[config.mk]
export PLATFORM = asap7
export DESIGN_NAME = axi_stream_slave_monitor
export DESIGN_NICKNAME = d
export VERILOG_FILES = /design/src/rtl/axi_stream_slave_monitor.sv
export SDC_FILE = /design/constraint.sdc
export NUM_CORES = 1
export LEC_CHECK = 0
export BUFFER_PORTS_ARGS = -buffer_cell BUFx3_ASAP7_75t_R
export CORE_MARGIN = 1
export CORE_UTILIZATION = 55
export CORNER = BC
export CTS_BUF_LIST = BUFx8_ASAP7_75t_R
export CTS_CLUSTER_SIZE = 20
export DETAILED_ROUTE_END_ITERATION = 10
export HOLD_SLACK_MARGIN = 12.0
export PLACE_DENSITY = 0.78
export SLEW_MARGIN = 20
export SYNTH_ARGS = -nofsm -noshare
export SYNTH_HDL_FRONTEND = slang
export SYNTH_SLANG_ARGS = --single-unit
[constraint.sdc]
# times in ps, capacitances in fF
create_clock -name clk -period 400 [get_ports clk]
set_input_delay 0 -clock clk [delete_from_list [all_inputs] [get_ports clk]]
set_output_delay 0 -clock clk [all_outputs]
set_load 10 [all_outputs]
[src/rtl/axi_stream_slave_monitor.sv]
// Passive AXI4-Stream slave-port monitor: traffic counters plus sticky protocol error flags.
// Define AXIS_SLAVE_MONITOR_STALL_LIMIT_EN to build the stall counter that drives err[3].
module axi_stream_slave_monitor #(
    parameter int byte_width  = 4,
    parameter int id_width    = 0,
    parameter int dest_width  = 0,
    parameter int user_width  = 0,
    parameter int count_width = 32,
    parameter int max_stall   = 16
) (
    input  logic                                  clk,
    input  logic                                  reset,
    input  logic                                  tvalid,
    input  logic                                  tready,
    input  logic [8*byte_width-1:0]               tdata,
    input  logic [byte_width-1:0]                 tstrb,
    input  logic [byte_width-1:0]                 tkeep,
    input  logic                                  tlast,
    input  logic [((id_width > 0) ? id_width : 1)-1:0]     tid,
    input  logic [((dest_width > 0) ? dest_width : 1)-1:0] tdest,
    input  logic [((user_width > 0) ? user_width : 1)-1:0] tuser,
    output logic [count_width-1:0]                beat_count,
    output logic [count_width-1:0]                byte_count,
    output logic [count_width-1:0]                packet_count,
    output logic [count_width-1:0]                pkt_beats,
    output logic                                  in_packet,
    output logic [3:0]                            err
);
    localparam int DW = 8 * byte_width;
    localparam int IW = (id_width > 0) ? id_width : 1;
    localparam int TW = (dest_width > 0) ? dest_width : 1;
    localparam int UW = (user_width > 0) ? user_width : 1;

    function automatic logic [count_width-1:0] sat_add(input logic [count_width-1:0] a,
                                                       input logic [count_width-1:0] b);
        logic [count_width:0] s;
        s = {1'b0, a} + {1'b0, b};
        return s[count_width] ? '1 : s[count_width-1:0];
    endfunction

    function automatic logic [count_width-1:0] popcount(input logic [byte_width-1:0] m);
        logic [count_width-1:0] n;
        n = '0;
        for (int i = 0; i < byte_width; i++) n = n + count_width'(m[i]);
        return n;
    endfunction

    logic [count_width-1:0] beat_q, beat_d, byte_q, byte_d, pkt_q, pkt_d, pb_q, pb_d;
    logic                   inp_q, inp_d;
    logic [3:0]             err_q, err_d, viol;
    logic                   stall_q;
    logic [DW-1:0]          tdata_q;
    logic [byte_width-1:0]  tstrb_q, tkeep_q;
    logic                   tlast_q;
    logic [IW-1:0]          tid_q;
    logic [TW-1:0]          tdest_q;
    logic [UW-1:0]          tuser_q;
    logic                   hs, stall, payload_chg;

    assign hs    = tvalid && tready;
    assign stall = tvalid && !tready;

    // Disabled sideband fields are excluded so their unconnected inputs cannot flag errors.
    assign payload_chg = (tdata != tdata_q) || (tstrb != tstrb_q) || (tkeep != tkeep_q) ||
                         (tlast != tlast_q) ||
                         ((id_width > 0) && (tid != tid_q)) ||
                         ((dest_width > 0) && (tdest != tdest_q)) ||
                         ((user_width > 0) && (tuser != tuser_q));

`ifdef AXIS_SLAVE_MONITOR_STALL_LIMIT_EN
    localparam int SW = $clog2(max_stall + 1) + 1;
    logic [SW-1:0] stall_cnt_q, stall_cnt_d;

    always_comb begin
        stall_cnt_d = '0;
        if (stall) stall_cnt_d = (stall_cnt_q == '1) ? stall_cnt_q : stall_cnt_q + SW'(1);
    end

    always_ff @(posedge clk or posedge reset) begin
        if (reset) stall_cnt_q <= '0;
        else       stall_cnt_q <= stall_cnt_d;
    end

    assign viol[3] = (stall_cnt_q >= SW'(max_stall));
`else
    assign viol[3] = 1'b0;
`endif

    // stall_q is cleared by reset, so the stability checks stay disarmed for the first cycle.
    assign viol[0] = stall_q && !tvalid;
    assign viol[1] = stall_q && payload_chg;
    assign viol[2] = tvalid && |(tstrb & ~tkeep);

    always_comb begin
        beat_d = beat_q;
        byte_d = byte_q;
        pkt_d  = pkt_q;
        pb_d   = pb_q;
        inp_d  = inp_q;
        err_d  = err_q | viol;
        if (hs) begin
            beat_d = sat_add(beat_q, count_width'(1));
            byte_d = sat_add(byte_q, popcount(tkeep));
            if (tlast) begin
                pkt_d = sat_add(pkt_q, count_width'(1));
                pb_d  = '0;
                inp_d = 1'b0;
            end else begin
                pb_d  = sat_add(pb_q, count_width'(1));
                inp_d = 1'b1;
            end
        end
    end

    always_ff @(posedge clk or posedge reset) begin
        if (reset) begin
            beat_q  <= '0;
            byte_q  <= '0;
            pkt_q   <= '0;
            pb_q    <= '0;
            inp_q   <= 1'b0;
            err_q   <= '0;
            stall_q <= 1'b0;
            tdata_q <= '0;
            tstrb_q <= '0;
            tkeep_q <= '0;
            tlast_q <= 1'b0;
            tid_q   <= '0;
            tdest_q <= '0;
            tuser_q <= '0;
        end else begin
            beat_q  <= beat_d;
            byte_q  <= byte_d;
            pkt_q   <= pkt_d;
            pb_q    <= pb_d;
            inp_q   <= inp_d;
            err_q   <= err_d;
            stall_q <= stall;
            tdata_q <= tdata;
            tstrb_q <= tstrb;
            tkeep_q <= tkeep;
            tlast_q <= tlast;
            tid_q   <= tid;
            tdest_q <= tdest;
            tuser_q <= tuser;
        end
    end

`ifdef FORMAL
    // Master-side rules are environment assumptions; only the stall limit is a design obligation.
    always_comb begin
        if (reset) begin
            assume (!tvalid);
        end else begin
            assume (!viol[0]);
            assume (!viol[1]);
            assume (!viol[2]);
`ifdef AXIS_SLAVE_MONITOR_STALL_LIMIT_EN
            assert (!viol[3]);
`endif
        end
    end
`endif

    assign beat_count   = beat_q;
    assign byte_count   = byte_q;
    assign packet_count = pkt_q;
    assign pkt_beats    = pb_q;
    assign in_packet    = inp_q;
    assign err          = err_q;
endmodule

==> results.md, run 1 <==
* RSZ-0062 raised after global routing: no
* Clock slew at the register clock pins of the worst setup and hold paths at 16 ps
* CP Max Fanout at 25
* Share of cells above drive strength 1 at 43.9%
* Final Util at 75.8%
* Core Area at 247 um2
* Final setup violation count at 0
* Post-DP Area at 162 um2
* Grt M2 use at 27.9%
* Critical R2R Capture: byte_count[7]
* DR pass1 iterations at 4
* Critical path data required time at 436 ps
* Max transition margin at 25.1%
* Post-route DRC at 0
* Routed len/inst at 2.04 um
* All-layer global routing usage at 12.7%
* Net load switching power at 0.824 mW
* Slew Viols, Final at 0
* CTS Sinks at 174
* Post-Layout Cell Count at 1637
* Leak at 104 nW
* Post-CTS Resized at 0
* Sequential area share after synthesis at 47.9%
* Yosys warnings at 1
* Die height at 17.8 um
* Clk pwr share at 26.1%
* Fin Clk Skew at 6.01 ps
* Post-synth cell types at 40
* Cell Area, Synth at 138 um2
* Post-synth top flop: DFFASRHQNx1
* Total congestion overflow at 0
* PwrDens at 10700 nW/um2
* Reg-to-reg slack, setup at 76 ps
* Mean Syn Cell Area at 0.151 um2
* Reg2Reg Depth at 8
* GR Util M3 at 27.3%
* Detailed placer's ending HPWL at 2.01 mm
* Critical path arrival at 403 ps
* Final ANT Viol Nets at 0
* Die width at 17.8 um
* Slew @ Worst Pin at 240 ps
* Synth Register Bits at 174
* PortBufs at 176
* N_diodes at 0
* Crit end category: register
* Vias per cell at 6.89
* Vias at 11300
* Register area at 66.0 um2
* FF-to-FF Start: byte_count[0]
* Drt initial violations at 239
* Pint at 1.17 mW
* Status: finished, final reports clean
* Initial Util at 55.8%
* Placed instance count at 1349
* Max-cap violation count at 0
* Area of the multi-input gates at 62.1 um2
* First-pass GRT wire length at 5.26 mm
* Final hold vios at 0
* CTS max path bufs at 2
* Die area at 318 um2
* Fill cell count at 1146
* Largest net degree at the start of global routing at 80
* Synth Instances at 915
* Final net count at 1559
* Fin crit period at 368 ps
* M4 Track Usage GR at 2.92%
* WS Path Type: input pin to register
* Sw Ratio at 41.2%
* Share of the clock period used by the worst path at 91.9%
* Maximum vdd drop at 5920 uV
* Finished Cell Area at 187 um2
* Async set-reset flop share out of synthesis at 100%
* Vias in the first global route at 10500
* Site Rows at 58
* Clock root buffer: BUFx8
* Setup TNS at 0 ps
* Worst hold path class: input pin to asynchronous set/reset pin
* Seq pwr share at 35.1%
* Startpoint types: input pin
* GP Congestion at 0.555
* CTS tree: done
* Most used routing layer: M2
* FMAX at 2720 MHz
* Combinational Power Share at 38.9%
* Clock Latency Late Sink at 54 ps
* CTS buffer count at 17
* Post-Route WL at 3.35 mm
* Area Growth Syn to Fin at 35.8%
* Io pins at 181
* H-tree depth at 4
## power by group through the flow
stage	Sequential (mW)	Combinational, mW	Clock (mW)
final	0.701	0.777	0.521
after global routing	0.706	0.798	0.542
after floorplan	0.705	0.573	0
after detailed placement	0.711	0.718	0
after global placement	0.710	0.714	0
after CTS	0.699	0.773	0.524
## worst max-delay path, stage by stage
cell and delay [ps]:
BUFx2 11, BUFx2 12, BUFx2 13, BUFx3 13, BUFx2 14, BUFx2 15, INVx1 12, FAx1 52
FAx1 36, FAx1 34, INVx1 19, OR5x1 42, OR5x2 51, NOR2x2 41, OR2x6 28
## cells in the mapped netlist, drive strengths merged (18+ instances only)
| library cell | instances | area share (%) |
|---|---|---|
| DFFASRHQN | 174 | 48 |
| INV | 149 | 4.7 |
| OR3 | 78 | 5.0 |
| AO21 | 67 | 4.4 |
| OR2 | 67 | 5.3 |
| OR4 | 59 | 4.4 |
| XNOR2 | 46 | 5.4 |
| XOR2 | 41 | 4.8 |
| BUF | 36 | 2.2 |
| OAI21 | 34 | 2.9 |
| OR5 | 34 | 2.9 |
| NOR2 | 20 | 1.3 |
| NAND2 | 18 | 1.1 |
## cell usage in the layout (no fill, tap or decap), drive strengths merged, types with 20 or more instances in the layout
cell and count:
AO21 67, BUF 454, DFFASRHQN 174, INV 154
NOR2 20, OAI21 34, OR2 67, OR3 78
OR4 59, OR5 34, TIEHI 174, XNOR2 46
XOR2 41
## area by class of cell
type                    instances  area share [%]
clock buffers                  17            1.59
inverters                     149            3.50
multi-input cells             554            33.2
flip-flops and latches        174            35.3
clock inverters                15            2.04
well taps                     116            1.81
repair buffers                437            18.5
tie cells                     175            4.09
## through the flow
| stage | hold WS (ps) | power (mW) | setup WS (ps) |
|---|---|---|---|
| final | 10.8 | 2.00 | 32.4 |
| after global routing | 14.5 | 2.05 | 30.5 |
| after CTS | 12.4 | 2.00 | 49.0 |
| after detailed placement | 1.65 | 1.43 | 61.8 |
| after global placement | 1.56 | 1.42 | 62.7 |
| after floorplan | -9.97 | 1.28 | 72.4 |
## repair_timing
item | 4_1_cts | 5_1_grt
hold buffers | 255 | 1
endpoints found under the setup margin | 0 | 0
endpoints found under the hold margin | 154 | 2
setup buffers | 0 | 0
## cell families after synthesis
logic type	synth area share, %
and+or+nand+nor	23.3
buffers and inverters	6.94
DFF	47.9
AOI/OAI and AO/OA	11.1
xor gates and xnor gates	10.1
adders and majority gates	0.540
other	0.0635
## per-layer routing
metal  part of all wire [%]  up-vias  wire length (um)
M1                        -     4104                 -
M2                       33     6140              1110
M3                       53      886              1760
M4                       10      150               341
M5                      4.0        0               134
M6                        0        0                 0
M7                        0        -                 0
## sequential cells by signal (all words and copies together) (netlist names)
signal / cells
beat_count: 32
byte_count: 32
packet_count: 32
pkt_beats: 32
tdata_q: 32
tkeep_q: 4
tstrb_q: 4
err: 3
in_packet: 1
stall_q: 1
tlast_q: 1
## worst max-delay path by stage
stage,start,endpoint,slack (ps)
after global placement,tkeep[1],byte_count[5],63
after global routing,tkeep[0],byte_count[7],30
after detailed placement,tkeep[1],byte_count[6],62
final,tkeep[0],byte_count[7],32
after CTS,tkeep[1],byte_count[9],49
after floorplan,reset,beat_count[0],72
Note: power is estimated with default switching activity, not from simulation.
==> inputs of run 2 (changes only) <==
--- a/config.mk
+++ b/config.mk
@@ -5,15 +5,15 @@
 export SDC_FILE = /design/constraint.sdc
 export NUM_CORES = 1
 export LEC_CHECK = 0
-export BUFFER_PORTS_ARGS = -buffer_cell BUFx3_ASAP7_75t_R
 export CORE_MARGIN = 1
 export CORE_UTILIZATION = 55
 export CORNER = BC
 export CTS_BUF_LIST = BUFx8_ASAP7_75t_R
 export CTS_CLUSTER_SIZE = 20
 export DETAILED_ROUTE_END_ITERATION = 10
+export DONT_BUFFER_PORTS = 1
 export HOLD_SLACK_MARGIN = 12.0
-export PLACE_DENSITY = 0.78
+export PLACE_DENSITY = 0.75
 export SLEW_MARGIN = 20
 export SYNTH_ARGS = -nofsm -noshare
 export SYNTH_HDL_FRONTEND = slang
==> constraint.sdc (replaced) <==
# times in ps, capacitances in fF
create_clock -name clk -period 430 [get_ports clk]
set_input_delay 0 -clock clk [delete_from_list [all_inputs] [get_ports clk]]
set_output_delay 0 -clock clk [all_outputs]
set_load 10 [all_outputs]
==> run 2 against run 1 <==
Net effect: first-iteration DRC count shrank 5.4%; clock-buffer cell count up 1; largest power group is now sequential cells; final cell count decreased by 8.1%; sequential power is 7.1% lower.
==> results.md, run 2 (synthesis gave the netlist of run 1 again) <==
* Clock root buffer: BUFx8
* Slew Viols, Final at 0
* Clk pwr share at 26.5%
* Worst hold path class: input pin to register
* PwrDens at 10000 nW/um2
* Clock Latency Late Sink at 51 ps
* First-pass GRT wire length at 4.93 mm
* Routed len/inst at 2.21 um
* Placement Setup Slack at 106 ps
* Fin crit period at 335 ps
* Share of the clock period used by the worst path at 77.9%
* Critical path arrival at 369 ps
* CTS Sinks at 174
* Max transition margin at 58.7%
* Die area at 318 um2
* Post-route DRC at 0
* Combinational Power Share at 36.2%
* Setup ws final at 94.9 ps
* Fin Clk Skew at 5.25 ps
* Clock slew at the register clock pins of the worst setup and hold paths at 14 ps
* Hold WS at 13.5 ps
* Detailed placer's ending HPWL at 1.98 mm
* H-tree depth at 4
* Final net count at 1426
* Share of cells above drive strength 1 at 38.5%
* Total congestion overflow at 0
* Die height at 17.8 um
* Die width at 17.8 um
* WS Path Type: input pin to register
* Final setup violation count at 0
* All-layer global routing usage at 12.0%
* DR pass1 iterations at 4
* Sw Ratio at 41.7%
* Io pins at 181
* Final hold vios at 0
* Largest net degree at the start of global routing at 45
* Placed instance count at 1175
* Most frequent cells in the layout: BUFx2 (297), DFFASRHQNx1 (174), TIEHIx1 (174)
* Leak at 90.8 nW
* Post-CTS setup buffer count at 0
* CTS max path bufs at 2
* Critical path data required time at 464 ps
* Slew @ Worst Pin at 132 ps
* Post-Route WL at 3.33 mm
* CP Max Fanout at 25
* CTS tree: done
* N_diodes at 0
* Area Growth Syn to Fin at 26.2%
* Drt initial violations at 226
* Setup TNS at 0 ps
* PortBufs at 0
* Startpoint types: input pin
* Initial Util at 55.8%
* Net load switching power at 0.727 mW
* Power Total at 1.74 mW
* Max-cap violation count at 0
* Most common library cell in the layout ignoring fill and taps: BUFx2
* FMAX at 2980 MHz
* Seq pwr share at 37.3%
* Maximum vdd drop at 4360 uV
* Core Area at 247 um2
* Vias in the first global route at 9540
* Status: finished, final reports clean
* Vias at 10600
* RSZ-0062 raised after global routing: no
* CTS buffer count at 17
* Crit end category: register
* Final ANT Viol Nets at 0
* Fill cell count at 1210
* Pint at 1.02 mW
* Vias per cell at 7.07
* Site Rows at 58
* GP Congestion at 0.551
* Post-Layout Cell Count at 1504
==> run 2: final timing paths <==
check	from	end	depth (start not counted)	slack, ps
max	tkeep[1]	byte_count[9]	13	95
min reg2reg	stall_q	err[1]	1	39
min	tdata[3]	tdata_q[3]	6	14
max in group asynchronous	reset	byte_count[11]	9	306
max reg2reg	byte_count[0]	byte_count[9]	8	107
min in group asynchronous	reset	byte_count[25]	7	24
==> run 2: repair_timing <==
action	4_1_cts	5_1_grt
hold buffers	243	54
gates resized for setup	0	0
endpoints found under the hold margin	187	15
==> run 2: stage by stage <==
| stage | utilization (%) | instance area [um2] |
|---|---|---|
| final | 70.4 | 174 |
| after global routing | 70.4 | 174 |
| after CTS | 68.8 | 170 |
| after detailed placement | 59.5 | 147 |
| after global placement | 59.2 | 146 |
| after floorplan | - | 145 |
==> run 2: power by group through the flow <==
stage | registers, mW | clock network, mW | logic, mW
floorplan | 0.656 | 0 | 0.533
global placement | 0.660 | 0 | 0.556
detailed placement | 0.661 | 0 | 0.562
CTS | 0.649 | 0.464 | 0.616
global route | 0.656 | 0.483 | 0.649
finish | 0.651 | 0.462 | 0.632
==> run 2: area by class of cell <==
class                   instances  area (um2)  share of cell area [%]
multi-input cells             554        62.1                    35.7
repair buffers                304        22.8                    13.1
well taps                     116        3.38                    1.95
tie cells                     175        7.65                    4.40
flip-flops and latches        174        66.0                    38.0
clock inverters                14        2.14                    1.23
clock buffers                  18        3.15                    1.81
inverters                     149        6.55                    3.77
==> run 2: per-layer routing <==
metal / routed length (um) / GRT usage [%] / vias to the layer above
M1: - / - / 3838
M2: 1040 / 25.4 / 5832
M3: 1780 / 26.2 / 818
M4: 361 / 3.75 / 140
M5: 150 / 3.46 / 2
M6: 0 / 0 / 0
M7: 0 / 0 / -
==> run 2: worst max-delay path: stages <==
cell and delay (ps):
BUFx2 11, BUFx2 13, BUFx2 13, BUFx2 16, INVx1 13, FAx1 45, FAx1 33, FAx1 32
INVx1 19, OR5x1 42, OR5x2 51, NOR2x2 40, OR2x6 29
==> inputs of run 3 (changes only) <==
--- a/config.mk
+++ b/config.mk
@@ -13,7 +13,7 @@
 export DETAILED_ROUTE_END_ITERATION = 10
 export DONT_BUFFER_PORTS = 1
 export HOLD_SLACK_MARGIN = 12.0
-export PLACE_DENSITY = 0.75
+export PLACE_DENSITY = 0.78
 export SLEW_MARGIN = 20
 export SYNTH_ARGS = -nofsm -noshare
 export SYNTH_HDL_FRONTEND = slang
==> constraint.sdc (replaced) <==
# times in ps, capacitances in fF
create_clock -name clk -period 270 [get_ports clk]
set_input_delay 0 -clock clk [delete_from_list [all_inputs] [get_ports clk]]
set_output_delay 0 -clock clk [all_outputs]
set_load 10 [all_outputs]
==> run 3 against run 2 <==
Net effect: design area rose by 1.5%; clock skew decreased by 0.25 ps; clock-buffer cell count unchanged; clock power is 59% higher; routed wire length grew 6.8%; worst setup slack got worse by 94 ps; core utilization increased by 1.1 points; sequential share of layout area down 0.56 points; global-route usage rose by 0.78 points; combinational power is 63% higher; critical path type is now register to register; critical endpoint is now byte_count[30].
==> results.md, run 3 (synthesis gave the netlist of run 1 again) <==
* Most common library cell in the layout ignoring fill and taps: BUFx2
* All-layer global routing usage at 12.8%
* CTS tree: done
* Crit end category: register
* Area Growth Syn to Fin at 28.1%
* Critical path arrival at 313 ps
* Placement Setup Slack at 2.32 ps
* Clock Latency Late Sink at 50 ps
* Fin Clk Skew at 5.00 ps
* Most frequent cells in the layout: BUFx2 (299), DFFASRHQNx1 (174), TIEHIx1 (174)
* Hold WS at 10.9 ps
* PortBufs at 0
* Die area at 318 um2
* Reg-to-reg slack, setup at 0.6 ps
* Fin crit period at 269 ps
* Site Rows at 58
* Die width at 17.8 um
* Final ANT Viol Nets at 0
* Power Total at 2.80 mW
* GP Congestion at 0.551
* Clk pwr share at 26.2%
* Final setup violation count at 0
* Post-Layout Cell Count at 1540
* Detailed placer's ending HPWL at 2.06 mm
* Max-cap violation count at 0
* First-pass GRT wire length at 5.23 mm
* CP Max Fanout at 4
* Max transition margin at 48.9%
* CTS max path bufs at 2
* Io pins at 181
* Placed instance count at 1206
* Clock root buffer: BUFx8
* DR pass1 iterations at 4
* Seq pwr share at 37.1%
* FF-to-FF Start: byte_count[0]
* Routed len/inst at 2.31 um
* Share of the clock period used by the worst path at 99.8%
* Largest net degree at the start of global routing at 55
* Core Area at 247 um2
* CTS Sinks at 174
* Die height at 17.8 um
* RSZ-0062 raised after global routing: yes
* Status: finished, final reports clean
* Setup ws final at 0.564 ps
* Post-Route WL at 3.55 mm
* Initial Util at 55.8%
* Slew @ Worst Pin at 163 ps
* Post-route DRC at 0
* Clock slew at the register clock pins of the worst setup and hold paths at 17 ps
* Leak at 94.7 nW
* Critical path data required time at 313 ps
* Final hold vios at 0
* Total congestion overflow at 0
* Vias at 11100
* Vias in the first global route at 9855
* Setup TNS at 0 ps
* Slew Viols, Final at 0
* Startpoint types: register
* Pint at 1.63 mW
* N_diodes at 0
* H-tree depth at 4
* Maximum vdd drop at 7700 uV
* Net load switching power at 1.17 mW
* Critical R2R Capture: byte_count[30]
* FMAX at 3710 MHz
* Vias per cell at 7.20
* CTS buffer count at 17
* Reg2Reg Depth at 9
* PwrDens at 15900 nW/um2
* Drt initial violations at 187
* WS Path Type: register to register
* Combinational Power Share at 36.7%
* Sw Ratio at 41.7%
* Share of cells above drive strength 1 at 40.3%
* Final net count at 1462
* Worst hold path class: input pin to asynchronous set/reset pin
-- run 3: worst max-delay path by stage --
| stage | start | to | slack [ps] | cells past startpoint |
|---|---|---|---|---|
| floorplan | byte_count[0] | byte_count[1] | -16 | 9 |
| global placement | tkeep[1] | byte_count[9] | 5 | 11 |
| detailed placement | tkeep[1] | byte_count[9] | 2 | 11 |
| CTS | byte_count[0] | byte_count[9] | 0.3 | 9 |
| global route | byte_count[0] | byte_count[4] | -6 | 9 |
| finish | byte_count[0] | byte_count[30] | 0.6 | 9 |
-- run 3: critical path, cell delays in order (launching register included) --
cell and delay, ps:
DFFASRHQNx1 50, INVx3 10, FAx1 22, FAx1 27, INVx1 13, OR5x1 36
OR5x2 43, BUFx3 20, OR4x1 27, OA21x2 14
-- run 3: final cells by class --
type,instances,area (um2)
clock buffers,18,3.15
clock inverters,14,1.90
inverters,149,6.58
flip-flops and latches,174,66.0
multi-input cells,554,62.1
fillers,1116,70.5
repair buffers,340,25.7
well taps,116,3.38
tie cells,175,7.65
-- run 3: per-layer routing --
metal	up-vias	global-route usage, %	wire, um
M4	150	4.26	456
M7	-	0	0
M5	0	3.39	156
M1	3910	-	-
M6	0	0	0
M2	6089	27.9	1100
M3	936	27.2	1840
-- run 3: power groups by stage --
| stage | clock network (mW) | logic [mW] | registers [mW] |
|---|---|---|---|
| floorplan | 0 | 0.850 | 1.04 |
| global placement | 0 | 0.901 | 1.05 |
| detailed placement | 0 | 0.907 | 1.05 |
| CTS | 0.734 | 1.00 | 1.04 |
| global route | 0.764 | 1.05 | 1.05 |
| finish | 0.734 | 1.03 | 1.04 |
-- run 3: per-stage QoR --
stage | utilization (%) | instance area (um2)
floorplan | - | 145
global placement | 60.5 | 149
detailed placement | 60.5 | 149
CTS | 69.9 | 173
global route | 71.4 | 176
finish | 71.4 | 176
-- run 3: repair_timing --
| item | 4_1_cts | 5_1_grt |
|---|---|---|
| hold buffers | 249 | 50 |
| endpoints found under the setup margin | 3 | 28 |
| resized for setup | 0 | 2 |
| cloned | 0 | 1 |
| pin swaps | 2 | 4 |
| setup buffers | 2 | 0 |
| hold endpoints to repair | 138 | 14 |
